File: src/rtl/pipe_stage_hs_if.sv
// Handshake and payload bundle between an upstream stage, pipe_stage_hs and its consumer.
interface pipe_stage_hs_if #(
   parameter int unsigned DATA_W = 96,
   parameter int unsigned KEEP_W = 33
);
   logic              in_valid;
   logic              in_ready;
   logic [DATA_W-1:0] in_data;
   logic [KEEP_W-1:0] in_keep;
   logic              flush;
   logic              out_valid;
   logic              out_ready;
   logic [DATA_W-1:0] out_data;
   logic [KEEP_W-1:0] out_keep;
   logic [1:0]        occ;

   modport master (
      output in_valid, in_data, in_keep, flush, out_ready,
      input  in_ready, out_valid, out_data, out_keep, occ
   );

   modport slave (
      input  in_valid, in_data, in_keep, flush, out_ready,
      output in_ready, out_valid, out_data, out_keep, occ
   );
endinterface

File: src/rtl/pipe_stage_hs.sv
// Pipeline-stage register with valid/ready handshake, synchronous flush of DATA (KEEP survives).
// Define PIPE_SKID_EN for a two-entry skid version with a registered in_ready.
module pipe_stage_hs #(
   parameter int unsigned       DATA_W   = 96,
   parameter int unsigned       KEEP_W   = 33,
   parameter logic [KEEP_W-1:0] KEEP_RST = {32'h0000_3000, 1'b0}
) (
   input logic            clk,
   input logic            reset,
   pipe_stage_hs_if.slave bus
);

   typedef enum logic [1:0] {
      EMPTY = 2'd0,
      ONE   = 2'd1,
      TWO   = 2'd2
   } state_e;

   state_e            state_q, state_d;
   logic [DATA_W-1:0] main_data_q, main_data_d;
   logic [KEEP_W-1:0] main_keep_q, main_keep_d;
   logic              in_rdy;
   logic              tin;
   logic              tout;
`ifdef PIPE_SKID_EN
   logic [DATA_W-1:0] skid_data_q, skid_data_d;
   logic [KEEP_W-1:0] skid_keep_q, skid_keep_d;
   logic              rdy_q, rdy_d;
`endif

   assign tin  = bus.in_valid & in_rdy;
   assign tout = (state_q != EMPTY) & bus.out_ready;

   always_ff @(posedge clk or negedge reset) begin
      if (!reset) begin
         state_q <= EMPTY;
      end else begin
         state_q <= state_d;
      end
   end

   // Flush overrides the handshake: the slot is refilled only by a concurrent input beat.
   always_comb begin
      state_d = state_q;
      if (bus.flush) begin
         state_d = bus.in_valid ? ONE : EMPTY;
      end else begin
         case (state_q)
            EMPTY: if (tin) state_d = ONE;
            ONE: begin
               if (!tin && tout) state_d = EMPTY;
`ifdef PIPE_SKID_EN
               else if (tin && !tout) state_d = TWO;
`endif
            end
`ifdef PIPE_SKID_EN
            TWO: if (tout) state_d = ONE;
`endif
            default: state_d = EMPTY;
         endcase
      end
   end

   always_comb begin
      main_data_d = main_data_q;
      main_keep_d = main_keep_q;
`ifdef PIPE_SKID_EN
      skid_data_d = skid_data_q;
      skid_keep_d = skid_keep_q;
`endif
      if (bus.flush) begin
         main_data_d = '0;
         if (bus.in_valid) main_keep_d = bus.in_keep;
`ifdef PIPE_SKID_EN
         skid_data_d = '0;
`endif
      end else begin
`ifdef PIPE_SKID_EN
         // A beat arriving while the main slot stalls parks in SKID; SKID drains into MAIN first.
         if (state_q == TWO) begin
            if (tout) begin
               main_data_d = skid_data_q;
               main_keep_d = skid_keep_q;
            end
         end else if (tin) begin
            if (state_q == ONE && !tout) begin
               skid_data_d = bus.in_data;
               skid_keep_d = bus.in_keep;
            end else begin
               main_data_d = bus.in_data;
               main_keep_d = bus.in_keep;
            end
         end
`else
         if (tin) begin
            main_data_d = bus.in_data;
            main_keep_d = bus.in_keep;
         end
`endif
      end
   end

`ifdef PIPE_SKID_EN
   assign rdy_d = (state_d != TWO);
`endif

   always_ff @(posedge clk or negedge reset) begin
      if (!reset) begin
         main_data_q <= '0;
         main_keep_q <= KEEP_RST;
`ifdef PIPE_SKID_EN
         skid_data_q <= '0;
         skid_keep_q <= '0;
         rdy_q       <= 1'b1;
`endif
      end else begin
         main_data_q <= main_data_d;
         main_keep_q <= main_keep_d;
`ifdef PIPE_SKID_EN
         skid_data_q <= skid_data_d;
         skid_keep_q <= skid_keep_d;
         rdy_q       <= rdy_d;
`endif
      end
   end

   always_comb begin
`ifdef PIPE_SKID_EN
      in_rdy = rdy_q | bus.flush;
`else
      in_rdy = (state_q == EMPTY) | bus.out_ready | bus.flush;
`endif
      bus.in_ready  = in_rdy;
      bus.out_valid = (state_q != EMPTY);
      bus.out_data  = main_data_q;
      bus.out_keep  = main_keep_q;
      bus.occ       = state_q;
   end

endmodule
File: src/flat_wrapper.sv
// flat-port wrapper written by rule: the top's interface ports become plain ports
module pipe_stage_hs_flat 
#(
   parameter int unsigned       DATA_W   = 96,
   parameter int unsigned       KEEP_W   = 33,
   parameter logic [KEEP_W-1:0] KEEP_RST = {32'h0000_3000, 1'b0}
)
  (clk, reset, bus_in_valid, bus_in_data, bus_in_keep, bus_flush, bus_out_ready, bus_in_ready, bus_out_valid, bus_out_data, bus_out_keep, bus_occ);
  pipe_stage_hs_if #(.DATA_W(DATA_W), .KEEP_W(KEEP_W)) bus_i ();
  input logic clk;
  input logic reset;
  input wire logic [$bits(bus_i.in_valid)-1:0] bus_in_valid;
  input wire logic [$bits(bus_i.in_data)-1:0] bus_in_data;
  input wire logic [$bits(bus_i.in_keep)-1:0] bus_in_keep;
  input wire logic [$bits(bus_i.flush)-1:0] bus_flush;
  input wire logic [$bits(bus_i.out_ready)-1:0] bus_out_ready;
  output wire logic [$bits(bus_i.in_ready)-1:0] bus_in_ready;
  output wire logic [$bits(bus_i.out_valid)-1:0] bus_out_valid;
  output wire logic [$bits(bus_i.out_data)-1:0] bus_out_data;
  output wire logic [$bits(bus_i.out_keep)-1:0] bus_out_keep;
  output wire logic [$bits(bus_i.occ)-1:0] bus_occ;
  assign bus_i.in_valid = bus_in_valid;
  assign bus_i.in_data = bus_in_data;
  assign bus_i.in_keep = bus_in_keep;
  assign bus_i.flush = bus_flush;
  assign bus_i.out_ready = bus_out_ready;
  assign bus_in_ready = bus_i.in_ready;
  assign bus_out_valid = bus_i.out_valid;
  assign bus_out_data = bus_i.out_data;
  assign bus_out_keep = bus_i.out_keep;
  assign bus_occ = bus_i.occ;
  pipe_stage_hs #(.DATA_W(DATA_W), .KEEP_W(KEEP_W), .KEEP_RST(KEEP_RST)) u_core (.clk(clk), .reset(reset), .bus(bus_i));
endmodule
File: config.mk
export PLATFORM = ihp-sg13g2
export DESIGN_NAME = pipe_stage_hs_flat
export DESIGN_NICKNAME = d
export VERILOG_FILES = /design/src/rtl/pipe_stage_hs_if.sv /design/src/rtl/pipe_stage_hs.sv /design/src/flat_wrapper.sv
export SDC_FILE = /design/constraint.sdc
export NUM_CORES = 1
export LEC_CHECK = 0
export BUFFER_PORTS_ARGS = -buffer_cell sg13g2_buf_4
export CORE_ASPECT_RATIO = 0.75
export CORE_UTILIZATION = 45
export DETAILED_ROUTE_END_ITERATION = 12
export MAX_ROUTING_LAYER = Metal4
export PLACE_DENSITY = 0.76
export SLEW_MARGIN = 20
export SYNTH_ARGS = -nofsm -noshare
export SYNTH_HDL_FRONTEND = slang
export SYNTH_SLANG_ARGS = --single-unit
File: constraint.sdc
create_clock -name clk -period 1.2 [get_ports clk]
set_input_delay 0.06 -clock clk [delete_from_list [all_inputs] [get_ports clk]]
set_output_delay 0.06 -clock clk [all_outputs]
set_load 0.02 [all_outputs]
=== Word level (Yosys, flattened, before mapping) ===
Index checks and enable logic that the tools add are counted.

* RAM bits: 0
* Word-level logic and storage cells: 28
* Register bits after elaboration: 131
* Memory bits (read-only): 0
* Output and inout port bits: 133
* Memories: 0
* Latch bits: 0
* Bits of input ports: 134

* $lt $le $gt $ge: 0
* Divide/modulo/power cells: 0
* Reductions and logical operators: 7
* Mux-type cells: 10
* Add/sub/neg operators: 0
* Bitwise logic cells: 4
* Equality and inequality tests: 4
* $mul: 0
* Shift-type cells: 0

{| class="wikitable"
|+ Operators by type and width
! cell !! number
|-
| $mux 96 || 2
|-
| $mux 33 || 3
|-
| $mux 2 || 3
|-
| $ne 3x2->1 const B || 2
|-
| $pmux 2 s2 || 1
|-
| $reduce_and 2->1 || 2
|-
| $reduce_bool 2->1 || 2
|-
| $and 1x1->1 || 2
|-
| $eq 2x1->1 const B || 1
|-
| $logic_not 2->1 || 1
|-
| $ne 2x2->1 const B || 1
|-
| $or 1x1->1 || 2
|-
| $logic_and 1x1->1 || 1
|-
| $logic_not 1->1 || 1
|-
| $mux 1 || 1
|}

=== Depth between registers and ports, before layout ===
Gate-level depths: netlist of the first run.

* Depth after elaboration: 9
* Depth in mapped cells: 6
* Gate-level depth less buffers: 3

=== Worst setup path after synthesis of the first run ===
OpenSTA, ideal clock, no wires.

* Kind: register to register
* Start: reg u_core.state_q[0], in the netlist u_core.bus.occ[0]
* End: reg u_core.main_keep_q[0], in the netlist u_core.bus.out_keep[0]
* Library setup time: 0.122 ns
* Period minus slack after synthesis: 0.984 ns
* Slack: 0.216 ns
* Required time: 1.078 ns
* Cell stages (with the launch flop): 7
* Data arrival time: 0.862 ns
* Cell sequence: dfrbpq_1 > nand2b_2 > buf_8 > o21ai_1 > buf_8 > buf_16 > mux2_1

* Word-level cells in the longest chain between the ends: 6

{| class="wikitable"
|+ Ends and longest elaborated chain
! item !! RTL line !! source
|-
| start, declared || pipe_stage_hs.sv:19 || <nowiki>state_e state_q, state_d;</nowiki>
|-
| start signal, assigned || pipe_stage_hs.sv:38 || <nowiki>state_q <= state_d;</nowiki>
|-
| $logic_not 2->1 || pipe_stage_hs.sv:131 || <nowiki>in_rdy = (state_q == EMPTY) | bus.out_ready | bus.flush;</nowiki>
|-
| $or 1x1->1 (2 in a row) || pipe_stage_hs.sv:131 ||
|-
| $and 1x1->1 || pipe_stage_hs.sv:31 || <nowiki>assign tin = bus.in_valid & in_rdy;</nowiki>
|-
| $reduce_bool 2->1 (no line) || -- ||
|-
| $reduce_and 2->1 (no line) || -- ||
|-
| end signal, assigned || pipe_stage_hs.sv:118 || <nowiki>main_keep_q <= main_keep_d;</nowiki>
|-
| end, declared || pipe_stage_hs.sv:21 || <nowiki>logic [KEEP_W-1:0] main_keep_q, main_keep_d;</nowiki>
|}

Every way passes these cells.
A chain may end at the register's enable or synchronous reset.

=== Worst setup path in the final report of the first run ===
* Start: reg u_core.state_q[0], in the netlist u_core.bus.occ[0]
* End: reg u_core.main_data_q[64], in the netlist u_core.bus.out_data[64]

* Word-level cells in the longest chain between the ends: 5

{| class="wikitable"
|+ Ends and longest elaborated chain
! item !! RTL line !! source
|-
| $logic_not 2->1 || pipe_stage_hs.sv:131 ||
|-
| $or 1x1->1 (2 in a row) || pipe_stage_hs.sv:131 ||
|-
| $and 1x1->1 || pipe_stage_hs.sv:31 ||
|-
| $reduce_bool 2->1 (no line) || -- ||
|-
| end signal, assigned || pipe_stage_hs.sv:117 || <nowiki>main_data_q <= main_data_d;</nowiki>
|-
| end, declared || pipe_stage_hs.sv:20 || <nowiki>logic [DATA_W-1:0] main_data_q, main_data_d;</nowiki>
|}

Every way passes these cells.

==> results of run 1 <==
[cell type report]
class                      count  share of cell area [%]
timing repair buffer         518                    38.6
sequential                   130                    35.0
tie                            1                  0.0398
multi-input combinational    328                    18.0
inverter                       3                   0.119
clock inverter                 2                  0.0597
clock buffer                  49                    8.26
[per-layer routing]
metal	wire, microns	GRT usage (%)	up-vias
Metal2	19000	35.6	3073
Metal3	15100	19.8	251
Metal5	0	-	-
Metal4	1420	0.330	0
Metal1	-	-	3001
[worst reg2reg max path, stage delays in order, from the launching register on]
cell and delay, ns:
dfrbpq_2 0.20, nor2b_2 0.13, buf_1 0.10, buf_2 0.15, buf_8 0.12, buf_1 0.10
o21ai_1 0.09, a21oi_1 0.10
[worst paths after layout]
check	startpoint	to	slack [ns]	depth (start not counted)
setup / recovery	u_core.bus.occ[0]$_DFFE_PN0P_	u_core.bus.out_data[64]$_DFFE_PN0P_	0.07	7
hold / removal	bus_out_ready	u_core.bus.out_data[22]$_DFFE_PN0P_	0.08	5
setup reg to reg	u_core.bus.occ[0]$_DFFE_PN0P_	u_core.bus.out_data[64]$_DFFE_PN0P_	0.07	7
hold reg to reg	u_core.bus.out_keep[13]$_DFFE_PN1P_	u_core.bus.out_keep[13]$_DFFE_PN1P_	0.30	2
max in group asynchronous	reset	u_core.bus.out_data[28]$_DFFE_PN0P_	0.33	4
min in group asynchronous	reset	u_core.bus.out_keep[27]$_DFFE_PN0P_	0.31	2
[repair_timing]
item	4_1_cts	5_1_grt
hold buffers	132	0
hold endpoints to repair	130	0
setup buffers	2	0
cloned	0	0
resized for setup	2	4
setup endpoints to repair	1	25
[per-stage QoR]
step | std cells | total power (W)
final | 1031 | 0.0137
after global routing | 1031 | 0.0141
after CTS | 1031 | 0.0136
after detailed placement | 846 | 0.00779
after global placement | 846 | 0.00775
after floorplan | 522 | 0.00693
[kinds of logic after synthesis]
kind of cell | Yosys count | share of synthesized area, %
AOI/OAI and AO/OA | 195 | 17.1
buffers and inverters | 63 | 6.75
DFF | 130 | 61.6
muxes | 31 | 5.44
other | 1 | 0.0702
and+or+nand+nor | 102 | 9.03
[state kept, by name, indices dropped and copies added, names as in the netlist]
| name | count |
|---|---|
| u_core.bus.out_data | 96 |
| u_core.bus.out_keep | 33 |
| u_core.bus.occ | 1 |
[power by group]
part           switching, W  total, W  internal, W
Combinational      0.000786   0.00175     0.000960
Sequential         0.000138   0.00635      0.00621
Clock               0.00165   0.00560      0.00395
[Yosys cell counts]
master | instances | area share [%]
nand2b_2 | 2 | 0.28
buf_8 | 3 | 0.68
buf_16 | 3 | 1.3
tielo | 1 | 0.070
nand2_1 | 1 | 0.070
inv_4 | 1 | 0.11
mux2_1 | 31 | 5.4
o21ai_1 | 97 | 8.5
a21oi_1 | 96 | 8.4
buf_1 | 29 | 2.0
dfrbpq_1 | 130 | 62
a22oi_1 | 2 | 0.21
buf_4 | 6 | 0.84
nand3_1 | 96 | 8.4
inv_1 | 2 | 0.11
and2_1 | 2 | 0.18
nor2b_1 | 1 | 0.088
buf_2 | 19 | 1.7
==> summary.md, run 1 <==
| Metric | Value |
|---|---|
| Outcome | `finished, violations left` |
| Violated checks | `max-fanout violations` |
| Fin worst setup slack | `0.0684 ns` |
| Congestion Overflow GR | `0` |
| Remaining design rule violation count | `0` |
| Largest net degree at the start of global routing | `17` |
| Sort of element at the start of the critical path | `register` |
| Sink Count | `130` |
| Pins over their fanout limit | `1` |
| Critical path fanouts, max | `8` |
| Cell mode on critical path | `buf_1` |
| Register area share after synthesis | `61.6%` |
| Post-layout utilization of the core | `81.1%` |
| Drt first pass iters | `5` |
| Fin area | `0.0182 sq mm` |
| Number of maximum-capacitance violations | `0` |
| Leading cell types in the layout, fill and taps excluded | `buf_4, dlygate4sd3_1, dfrbpq_1` |
| Headroom to the max-slew limit | `90.5%` |
| Setup-violating endpoint count in the final report | `0` |
| Number of different library cells in the post-synthesis netlist | `18` |
| Total routing resource utilization after global routing | `18.7%` |
| IO Port Bufs | `265` |
| Initial core utilization | `46.1%` |
| Element type at the critical path end | `register` |
| Std-Cell Core Area | `0.0225 sq mm` |
| Critical path's largest stage delay | `0.20 ns` |
| Skew-Pair Late Insertion Delay | `0.37 ns` |
| First-pass GRT wire length | `53000 microns` |
| Worst-Margin Slew | `0.239 ns` |
| Starting DRT DRC Count | `528` |
| Data arrival time of the critical path | `1.36 ns` |
| Total Die Area | `0.0349 sq mm` |
| Category of the critical setup timing path | `register to register` |
| Sequential cell area in the final layout | `0.00637 sq mm` |
| CP delay by family, top | `buffers and inverters` |
| Floorplan die width | `210 microns` |
| Clock transition at the registers of the reported paths | `0.02 ns` |
| Cell area after technology mapping | `0.0103 sq mm` |
| Number of vias in the routed layout | `6325` |
| Fin Clk Skew | `0.0118 ns` |
| TAP cells | `0` |
| Final min period | `1.13 ns` |
| Area grow syn2layout | `76.1%` |
| Worst endpoint required time | `1.43 ns` |
| Number of cells produced by synthesis | `522` |
| Total power divided by cell area | `752 mW/mm^2` |
| Final-layout setup total negative slack | `0 ns` |
| Most common cell after layout, fill and taps aside | `buf_4` |
| Worst IR drop on VDD | `9440 uV` |
| Total CTS buffers | `49` |
| Ports placed on the boundary | `267` |
| H-tree level count | `5` |
| HPWL after detailed placement | `24100 microns` |
| Worst-case clock buffer depth | `3` |
| Cell Area, Placed | `0.0145 sq mm` |
| Final Max Tran Viols | `0` |
| Filler Cells Inserted | `741` |
| #FFs+latches synth | `130` |
| Post-synthesis net count | `656` |
| CTS tree | `built` |
| Clock root buffer | `buf_8` |
| Post-route ant nets | `0` |
| RSZ-0062 raised after global routing | `no` |
| Final antenna diode count | `0` |
| Cell with the largest stage delay on the worst path | `dfrbpq_2` |
| Average cell area after synthesis | `19.8 sq um` |
| Final RePlAce weighted congestion | `0.763` |
| WP buf/inv | `4` |
| Floorplan row count | `34` |
| Portion of the clock cycle consumed by the worst path in the final layout | `94.3%` |
| Dpl ws | `0.0303 ns` |
| Worst path cell trace | `nor2b_2 -> buf_1 -> buf_2 -> buf_8 -> buf_1 -> o21ai_1 -> a21oi_1` |
| Upper clock frequency limit | `884 MHz` |
| Hold_ws | `0.0762 ns` |
| Die Span Y | `166 microns` |
| Nets | `1165` |
| Final hold violation count | `0` |
| Multi-input gate area in the final layout | `0.00327 sq mm` |
| Number of antenna violations at the first check in global routing | `0` |
| Yosys warnings | `1` |
| Share of cells above drive strength 1 | `33.4%` |
| Final wirelength | `35600 microns` |
| Pleak | `495 nW` |
| Ratio of routed vias to standard cells | `6.13` |
| Hold WC Path Type | `primary input to register` |
| Number of global-route vias before repair | `6563` |
| Average wire per standard cell | `34.5 microns` |
Power figures use the tool's default switching activity.
==> run 2: changes to the inputs <==
Settings changed: CELL_PAD_IN_SITES_DETAIL_PLACEMENT set to 1, CELL_PAD_IN_SITES_GLOBAL_PLACEMENT set to 2, CORE_UTILIZATION 45 to 31, MAX_ROUTING_LAYER Metal4 to not set, PLACE_DENSITY 0.76 to not set, PLACE_DENSITY_LB_ADDON set to 0.1.
==> summary.md, run 2 (synthesized netlist as in run 1, its figures left out) <==
| Metric | Value |
|---|---|
| Pins over their fanout limit | `1 (unchanged)` |
| Nets | `1169 (was 1165)` |
| Sink Count | `130 (unchanged)` |
| Average wire per standard cell | `33.5 microns (was 34.5 microns)` |
| Area grow syn2layout | `77.2% (was 76.1%)` |
| Fin Clk Skew | `0.00679 ns (was 0.0118 ns)` |
| IO Port Bufs | `265 (unchanged)` |
| Clock transition at the registers of the reported paths | `0.03 ns (was 0.02 ns)` |
| Setup-violating endpoint count in the final report | `0 (unchanged)` |
| Portion of the clock cycle consumed by the worst path in the final layout | `93.9% (was 94.3%)` |
| First-pass GRT wire length | `51400 microns (was 53000 microns)` |
| Dpl ws | `-0.0117 ns (was 0.0303 ns)` |
| Seq pwr share | `46.3% (was 46.4%)` |
| Category of the critical setup timing path | `register to output pin (was register to register)` |
| Initial core utilization | `31.7% (was 46.1%)` |
| Skew-Pair Late Insertion Delay | `0.37 ns (about the same)` |
| Congestion Overflow GR | `0 (unchanged)` |
| Final Max Tran Viols | `0 (unchanged)` |
| Ratio of routed vias to standard cells | `5.62 (was 6.13)` |
| Headroom to the max-slew limit | `90.0% (was 90.5%)` |
| Total Die Area | `0.0475 sq mm (was 0.0349 sq mm)` |
| Total power divided by cell area | `747 mW/mm^2 (was 752 mW/mm^2)` |
| Total chip power | `0.0137 W (about the same)` |
| Worst IR drop on VDD | `23400 uV (was 9440 uV)` |
| Post-route ant nets | `0 (unchanged)` |
| Number of non-filler instances in the completed layout | `1035 (was 1031)` |
| Sort of element at the start of the critical path | `register (unchanged)` |
| Critical path fanouts, max | `6 (was 8)` |
| Remaining design rule violation count | `0 (unchanged)` |
| Hold WC Path Type | `primary input to register (unchanged)` |
| Final min period | `1.13 ns (about the same)` |
| Number of antenna violations at the first check in global routing | `0 (unchanged)` |
| Final RePlAce weighted congestion | `0.568 (was 0.763)` |
| Ports placed on the boundary | `267 (unchanged)` |
| Number of vias in the routed layout | `5814 (was 6325)` |
| Upper clock frequency limit | `887 MHz (was 884 MHz)` |
| Final antenna diode count | `0 (unchanged)` |
| Element type at the critical path end | `output pin (was register)` |
| Die Span Y | `193 microns (was 166 microns)` |
| Fin worst setup slack | `0.0732 ns (was 0.0684 ns)` |
| Number of maximum-capacitance violations | `0 (unchanged)` |
| Number of global-route vias before repair | `6595 (was 6563)` |
| Outcome | `finished, violations left (unchanged)` |
| Largest net degree at the start of global routing | `17 (unchanged)` |
| Flip-flop count of the largest register, all copies and words added | `96 (unchanged)` |
| Worst-Margin Slew | `0.251 ns (was 0.239 ns)` |
| Most common cell after layout, fill and taps aside | `buf_4 (unchanged)` |
| Internal power component | `0.0111 W (about the same)` |
| Starting DRT DRC Count | `227 (was 528)` |
| Combinational share of power | `12.7% (about the same)` |
| Data arrival time of the critical path | `1.07 ns (was 1.36 ns)` |
| Total CTS buffers | `49 (unchanged)` |
| Final wirelength | `34700 microns (was 35600 microns)` |
| Sw Share | `18.6% (was 18.8%)` |
| CTS tree | `built (unchanged)` |
| Drt first pass iters | `4 (was 5)` |
| Total routing resource utilization after global routing | `9.64% (was 18.7%)` |
| Std-Cell Core Area | `0.0326 sq mm (was 0.0225 sq mm)` |
| Origin of the worst setup path | `u_core.bus.occ[0]$_DFFE_PN0P_ (unchanged)` |
| Violated checks | `max-fanout violations (unchanged)` |
| Hold Crit Start | `bus_in_valid (was bus_out_ready)` |
| HPWL after detailed placement | `25900 microns (was 24100 microns)` |
| Leading cell types in the layout, fill and taps excluded | `buf_4, dlygate4sd3_1, dfrbpq_1 (unchanged)` |
| Worst endpoint required time | `1.14 ns (was 1.43 ns)` |
| Share of cells above drive strength 1 | `33.6% (was 33.4%)` |
| Number of placed instances, taps included | `844 (was 846)` |
| Pleak | `1000 nW (was 495 nW)` |
| Floorplan row count | `41 (was 34)` |
| Worst-case clock buffer depth | `3 (unchanged)` |
| Launch point of the worst reg-to-reg path | `u_core.bus.occ[0]$_DFFE_PN0P_ (unchanged)` |
| Clock power frac | `40.9% (about the same)` |
| Final hold violation count | `0 (unchanged)` |
| Switching component of the power | `0.00254 W (was 0.00257 W)` |
| H-tree level count | `5 (unchanged)` |
| Clock root buffer | `buf_8 (unchanged)` |
| TAP cells | `0 (unchanged)` |
| Floorplan die width | `246 microns (was 210 microns)` |
-- run 2: final cells by class --
| type | instances | area [sq um] |
|---|---|---|
| tie | 1 | 7.26 |
| multi-input combinational | 328 | 3270 |
| fill | 1957 | 14300 |
| clock inverter | 2 | 10.9 |
| timing repair buffer | 522 | 7140 |
| inverter | 3 | 21.8 |
| sequential | 130 | 6370 |
| clock buffer | 49 | 1500 |
-- run 2: metal layers --
metal / share of wire (%) / vias up / wire length [microns] / track usage (%)
Metal1: - / 3007 / - / -
Metal2: 56 / 2745 / 19300 / 24.6
Metal3: 43 / 58 / 15000 / 14.9
Metal4: 0.95 / 4 / 328 / 0.198
Metal5: 0.029 / - / 10 / 0
-- run 2: timing repair --
item	CTS	global route
gates resized for setup	5	7
setup buffers	4	6
hold buffers	130	0
hold endpoints to repair	129	0
endpoints found under the setup margin	2	28
-- run 2: stage by stage --
step                utilization [%]  hold WS (ns)  area (sq um)  setup TNS [ns]
detailed placement             44.7         0.224         14600         -0.0117
floorplan                         -         0.157         10300               0
finish                         56.3        0.0296         18300               0
global placement               44.7         0.218         14600               0
global route                   56.3        0.0445         18300        -0.00216
CTS                            56.0        0.0127         18300               0
-- run 2: power by group through the flow --
stage | clock network (W) | logic, W | registers (W)
6_report | 0.00560 | 0.00174 | 0.00634
5_1_grt | 0.00585 | 0.00186 | 0.00637
4_1_cts | 0.00562 | 0.00173 | 0.00634
3_5_place_dp | 0 | 0.00145 | 0.00638
3_3_place_gp | 0 | 0.00142 | 0.00637
2_1_floorplan | 0 | 0.000423 | 0.00651
-- run 2: final timing paths --
kind	end	slack, ns	depth (start not counted)
max in group asynchronous	u_core.bus.out_data[80]$_DFFE_PN0P_	0.80	3
worst min-delay path	u_core.bus.out_data[51]$_DFFE_PN0P_	0.03	4
worst min register to register	u_core.bus.out_data[80]$_DFFE_PN0P_	0.31	2
min in group asynchronous	u_core.bus.out_keep[32]$_DFFE_PN0P_	0.05	2
worst max-delay path	bus_in_ready	0.07	6
worst max register to register	u_core.bus.out_data[19]$_DFFE_PN0P_	0.10	7
-- run 2: critical path: stages (launching register included) --
cell and delay (ns):
dfrbpq_2 0.19, nor2b_2 0.12, buf_8 0.09, buf_8 0.07, buf_8 0.07, nand2b_2 0.08
buf_8 0.10
==> run 3: changes to the inputs <==
Settings changed: RECOVER_POWER set to 100.
==> summary.md, run 3 (synthesized netlist as in run 1, its figures left out) <==
| Metric | Value |
|---|---|
| Floorplan die width | `246 microns (unchanged)` |
| Metal3 routed WL | `15100 microns (was 15000 microns)` |
| Upper clock frequency limit | `893 MHz (was 887 MHz)` |
| Setup-violating endpoint count in the final report | `0 (unchanged)` |
| Average wire per standard cell | `33.5 microns (about the same)` |
| Remaining design rule violation count | `0 (unchanged)` |
| Cell Area, Placed | `0.0146 sq mm (unchanged)` |
| Skew-Pair Late Insertion Delay | `0.37 ns (about the same)` |
| Number of global-route vias before repair | `6595 (unchanged)` |
| Pins over their fanout limit | `1 (unchanged)` |
| Total Die Area | `0.0475 sq mm (unchanged)` |
| Number of antenna violations at the first check in global routing | `0 (unchanged)` |
| Nets | `1169 (unchanged)` |
| Congestion Overflow GR | `0 (unchanged)` |
| Final wirelength | `34700 microns (about the same)` |
| Outcome | `finished, violations left (unchanged)` |
| Sum of Metal4 wire segment lengths after detailed routing | `414 microns (was 328 microns)` |
| Uppermost layer routed | `Metal4 (was Metal5)` |
| Most common cell after layout, fill and taps aside | `buf_1 (was buf_4)` |
| Die Span Y | `193 microns (unchanged)` |
| Hold WC Path Type | `primary input to register (unchanged)` |
| Category of the critical setup timing path | `register to output pin (unchanged)` |
| CP delay by family, top | `buffers and inverters (unchanged)` |
| Clock root buffer | `buf_8 (unchanged)` |
| Total CTS buffers | `49 (unchanged)` |
| Cell with the largest stage delay on the worst path | `dfrbpq_2 (unchanged)` |
| Leading cell types in the layout, fill and taps excluded | `buf_1, buf_4, dlygate4sd3_1 (was buf_4, dlygate4sd3_1, dfrbpq_1)` |
| Drt first pass iters | `4 (unchanged)` |
| Clock transition at the registers of the reported paths | `0.03 ns (about the same)` |
| Violated checks | `max-fanout violations (unchanged)` |
| Worst endpoint required time | `1.14 ns (about the same)` |
| Flip-flop count of the largest register, all copies and words added | `96 (unchanged)` |
| CTS tree | `built (unchanged)` |
| Final RePlAce weighted congestion | `0.568 (unchanged)` |
| Total routing resource utilization after global routing | `9.64% (unchanged)` |
| Floorplan row count | `41 (unchanged)` |
| Final antenna diode count | `0 (unchanged)` |
| Fin area | `0.0174 sq mm (was 0.0183 sq mm)` |
| Worst IR drop on VDD | `21500 uV (was 23400 uV)` |
| Worst-case clock buffer depth | `3 (unchanged)` |
| Sink Count | `130 (unchanged)` |
| Headroom to the max-slew limit | `89.8% (was 90.0%)` |
| Cell mode on critical path | `buf_8 (unchanged)` |
| Starting DRT DRC Count | `238 (was 227)` |
| Final Max Tran Viols | `0 (unchanged)` |
| H-tree level count | `5 (unchanged)` |
| Sequential cell area in the final layout | `0.00637 sq mm (unchanged)` |
| Pleak | `1030 nW (was 1000 nW)` |
| Critical path fanouts, max | `6 (unchanged)` |
| Dpl ws | `-0.0117 ns (unchanged)` |
| Number of maximum-capacitance violations | `0 (unchanged)` |
| Fin Clk Skew | `0.00652 ns (was 0.00679 ns)` |
| Critical path's largest stage delay | `0.19 ns (about the same)` |
| Ports placed on the boundary | `267 (unchanged)` |
| Total power divided by cell area | `775 mW/mm^2 (was 747 mW/mm^2)` |
| WP buf/inv | `4 (unchanged)` |
| Sort of element at the start of the critical path | `register (unchanged)` |
| Share of cells above drive strength 1 | `20.5% (was 33.6%)` |
| Worst-Margin Slew | `0.255 ns (was 0.251 ns)` |
| Initial core utilization | `31.7% (unchanged)` |
| DRT Metal2 WL | `19200 microns (was 19300 microns)` |
| Filler Cells Inserted | `2048 (was 1957)` |
| TAP cells | `0 (unchanged)` |
| Area grow syn2layout | `67.8% (was 77.2%)` |
| Data arrival time of the critical path | `1.06 ns (was 1.07 ns)` |
| Std-Cell Core Area | `0.0326 sq mm (unchanged)` |
| Portion of the clock cycle consumed by the worst path in the final layout | `93.3% (was 93.9%)` |
| HPWL after detailed placement | `25900 microns (unchanged)` |
| Number of vias in the routed layout | `5872 (was 5814)` |
| Final min period | `1.12 ns (was 1.13 ns)` |
| Ratio of routed vias to standard cells | `5.67 (was 5.62)` |
| Worst path cell trace | `nor2b_2 -> buf_8 -> buf_8 -> buf_8 -> nand2b_2 -> buf_8 (unchanged)` |
| Fin worst setup slack | `0.0800 ns (was 0.0732 ns)` |
| Post-route ant nets | `0 (unchanged)` |
| Element type at the critical path end | `output pin (unchanged)` |
| IO Port Bufs | `265 (unchanged)` |
| Final hold violation count | `0 (unchanged)` |
| Largest net degree at the start of global routing | `17 (unchanged)` |
| Multi-input gate area in the final layout | `0.00327 sq mm (unchanged)` |
| First-pass GRT wire length | `51400 microns (unchanged)` |
| Total chip power | `0.0135 W (was 0.0137 W)` |
run 3: cell types whose count changed in the layout (fill, tap and decap cells not counted):
cell / before / now
buf_2: 17 / 14
buf_1: 98 / 234
buf_4: 267 / 134
run 3: what timing repair did:
| action | in CTS | in global routing |
|---|---|---|
| cloned | 0 | 0 |
| pin swaps | 0 | 0 |
| setup endpoints to repair | 2 | 28 |
| setup buffers | 4 | 6 |
| resized for setup | 5 | 7 |
| endpoints found under the hold margin | 129 | 0 |
| hold buffers | 130 | 0 |
run 3: final cells by class:
type / count / area share [%]
Sequential cell: 130 / 36.7
Timing Repair Buffer: 522 / 35.6
Multi-Input combinational cell: 328 / 18.9
Clock buffer: 49 / 8.66
Inverter: 3 / 0.125
Clock inverter: 2 / 0.0627
Tie cell: 1 / 0.0418
run 3: path summary, 6_finish.rpt:
kind	start	slack (ns)	cells after the start	end
min reg2reg	u_core.bus.out_data[80]$_DFFE_PN0P_	0.30	2	u_core.bus.out_data[80]$_DFFE_PN0P_
max	u_core.bus.occ[0]$_DFFE_PN0P_	0.08	6	bus_in_ready
max in group asynchronous	reset	0.59	3	u_core.bus.out_keep[25]$_DFFE_PN0P_
max reg2reg	u_core.bus.occ[0]$_DFFE_PN0P_	0.09	7	u_core.bus.out_data[19]$_DFFE_PN0P_
min	bus_in_valid	0.03	4	u_core.bus.out_data[51]$_DFFE_PN0P_
min in group asynchronous	reset	0.20	2	u_core.bus.out_keep[8]$_DFFE_PN0P_
run 3: layer usage:
layer,global-route usage [%],up-vias
Metal1,-,3003
Metal2,24.6,2815
Metal3,14.9,54
Metal4,0.198,0
Metal5,0,-
run 3: report_power, final:
part / internal, W / total (W) / switching [W]
combinational: 0.000789 / 0.00155 / 0.000764
sequential: 0.00621 / 0.00633 / 0.000114
clock: 0.00395 / 0.00558 / 0.00163
total: 0.0110 / 0.0135 / 0.00251
run 3: tightest hold or removal path, delay by kind of cell:
family | cells | cell delay, ns
AO/OA/AOI/OAI | 2 | 0.16
buffers and inverters | 2 | 0.14
run 3: per-stage QoR:
| stage | setup TNS [ns] | hold slack, ns | instances | utilization (%) |
|---|---|---|---|---|
| global placement | 0 | 0.218 | 844 | 44.7 |
| CTS | 0 | 0.0127 | 1029 | 56.0 |
| floorplan | 0 | 0.157 | 522 | - |
| detailed placement | -0.0117 | 0.224 | 844 | 44.7 |
| finish | 0 | 0.0276 | 1035 | 53.3 |
| global route | -0.00216 | 0.0441 | 1035 | 53.3 |
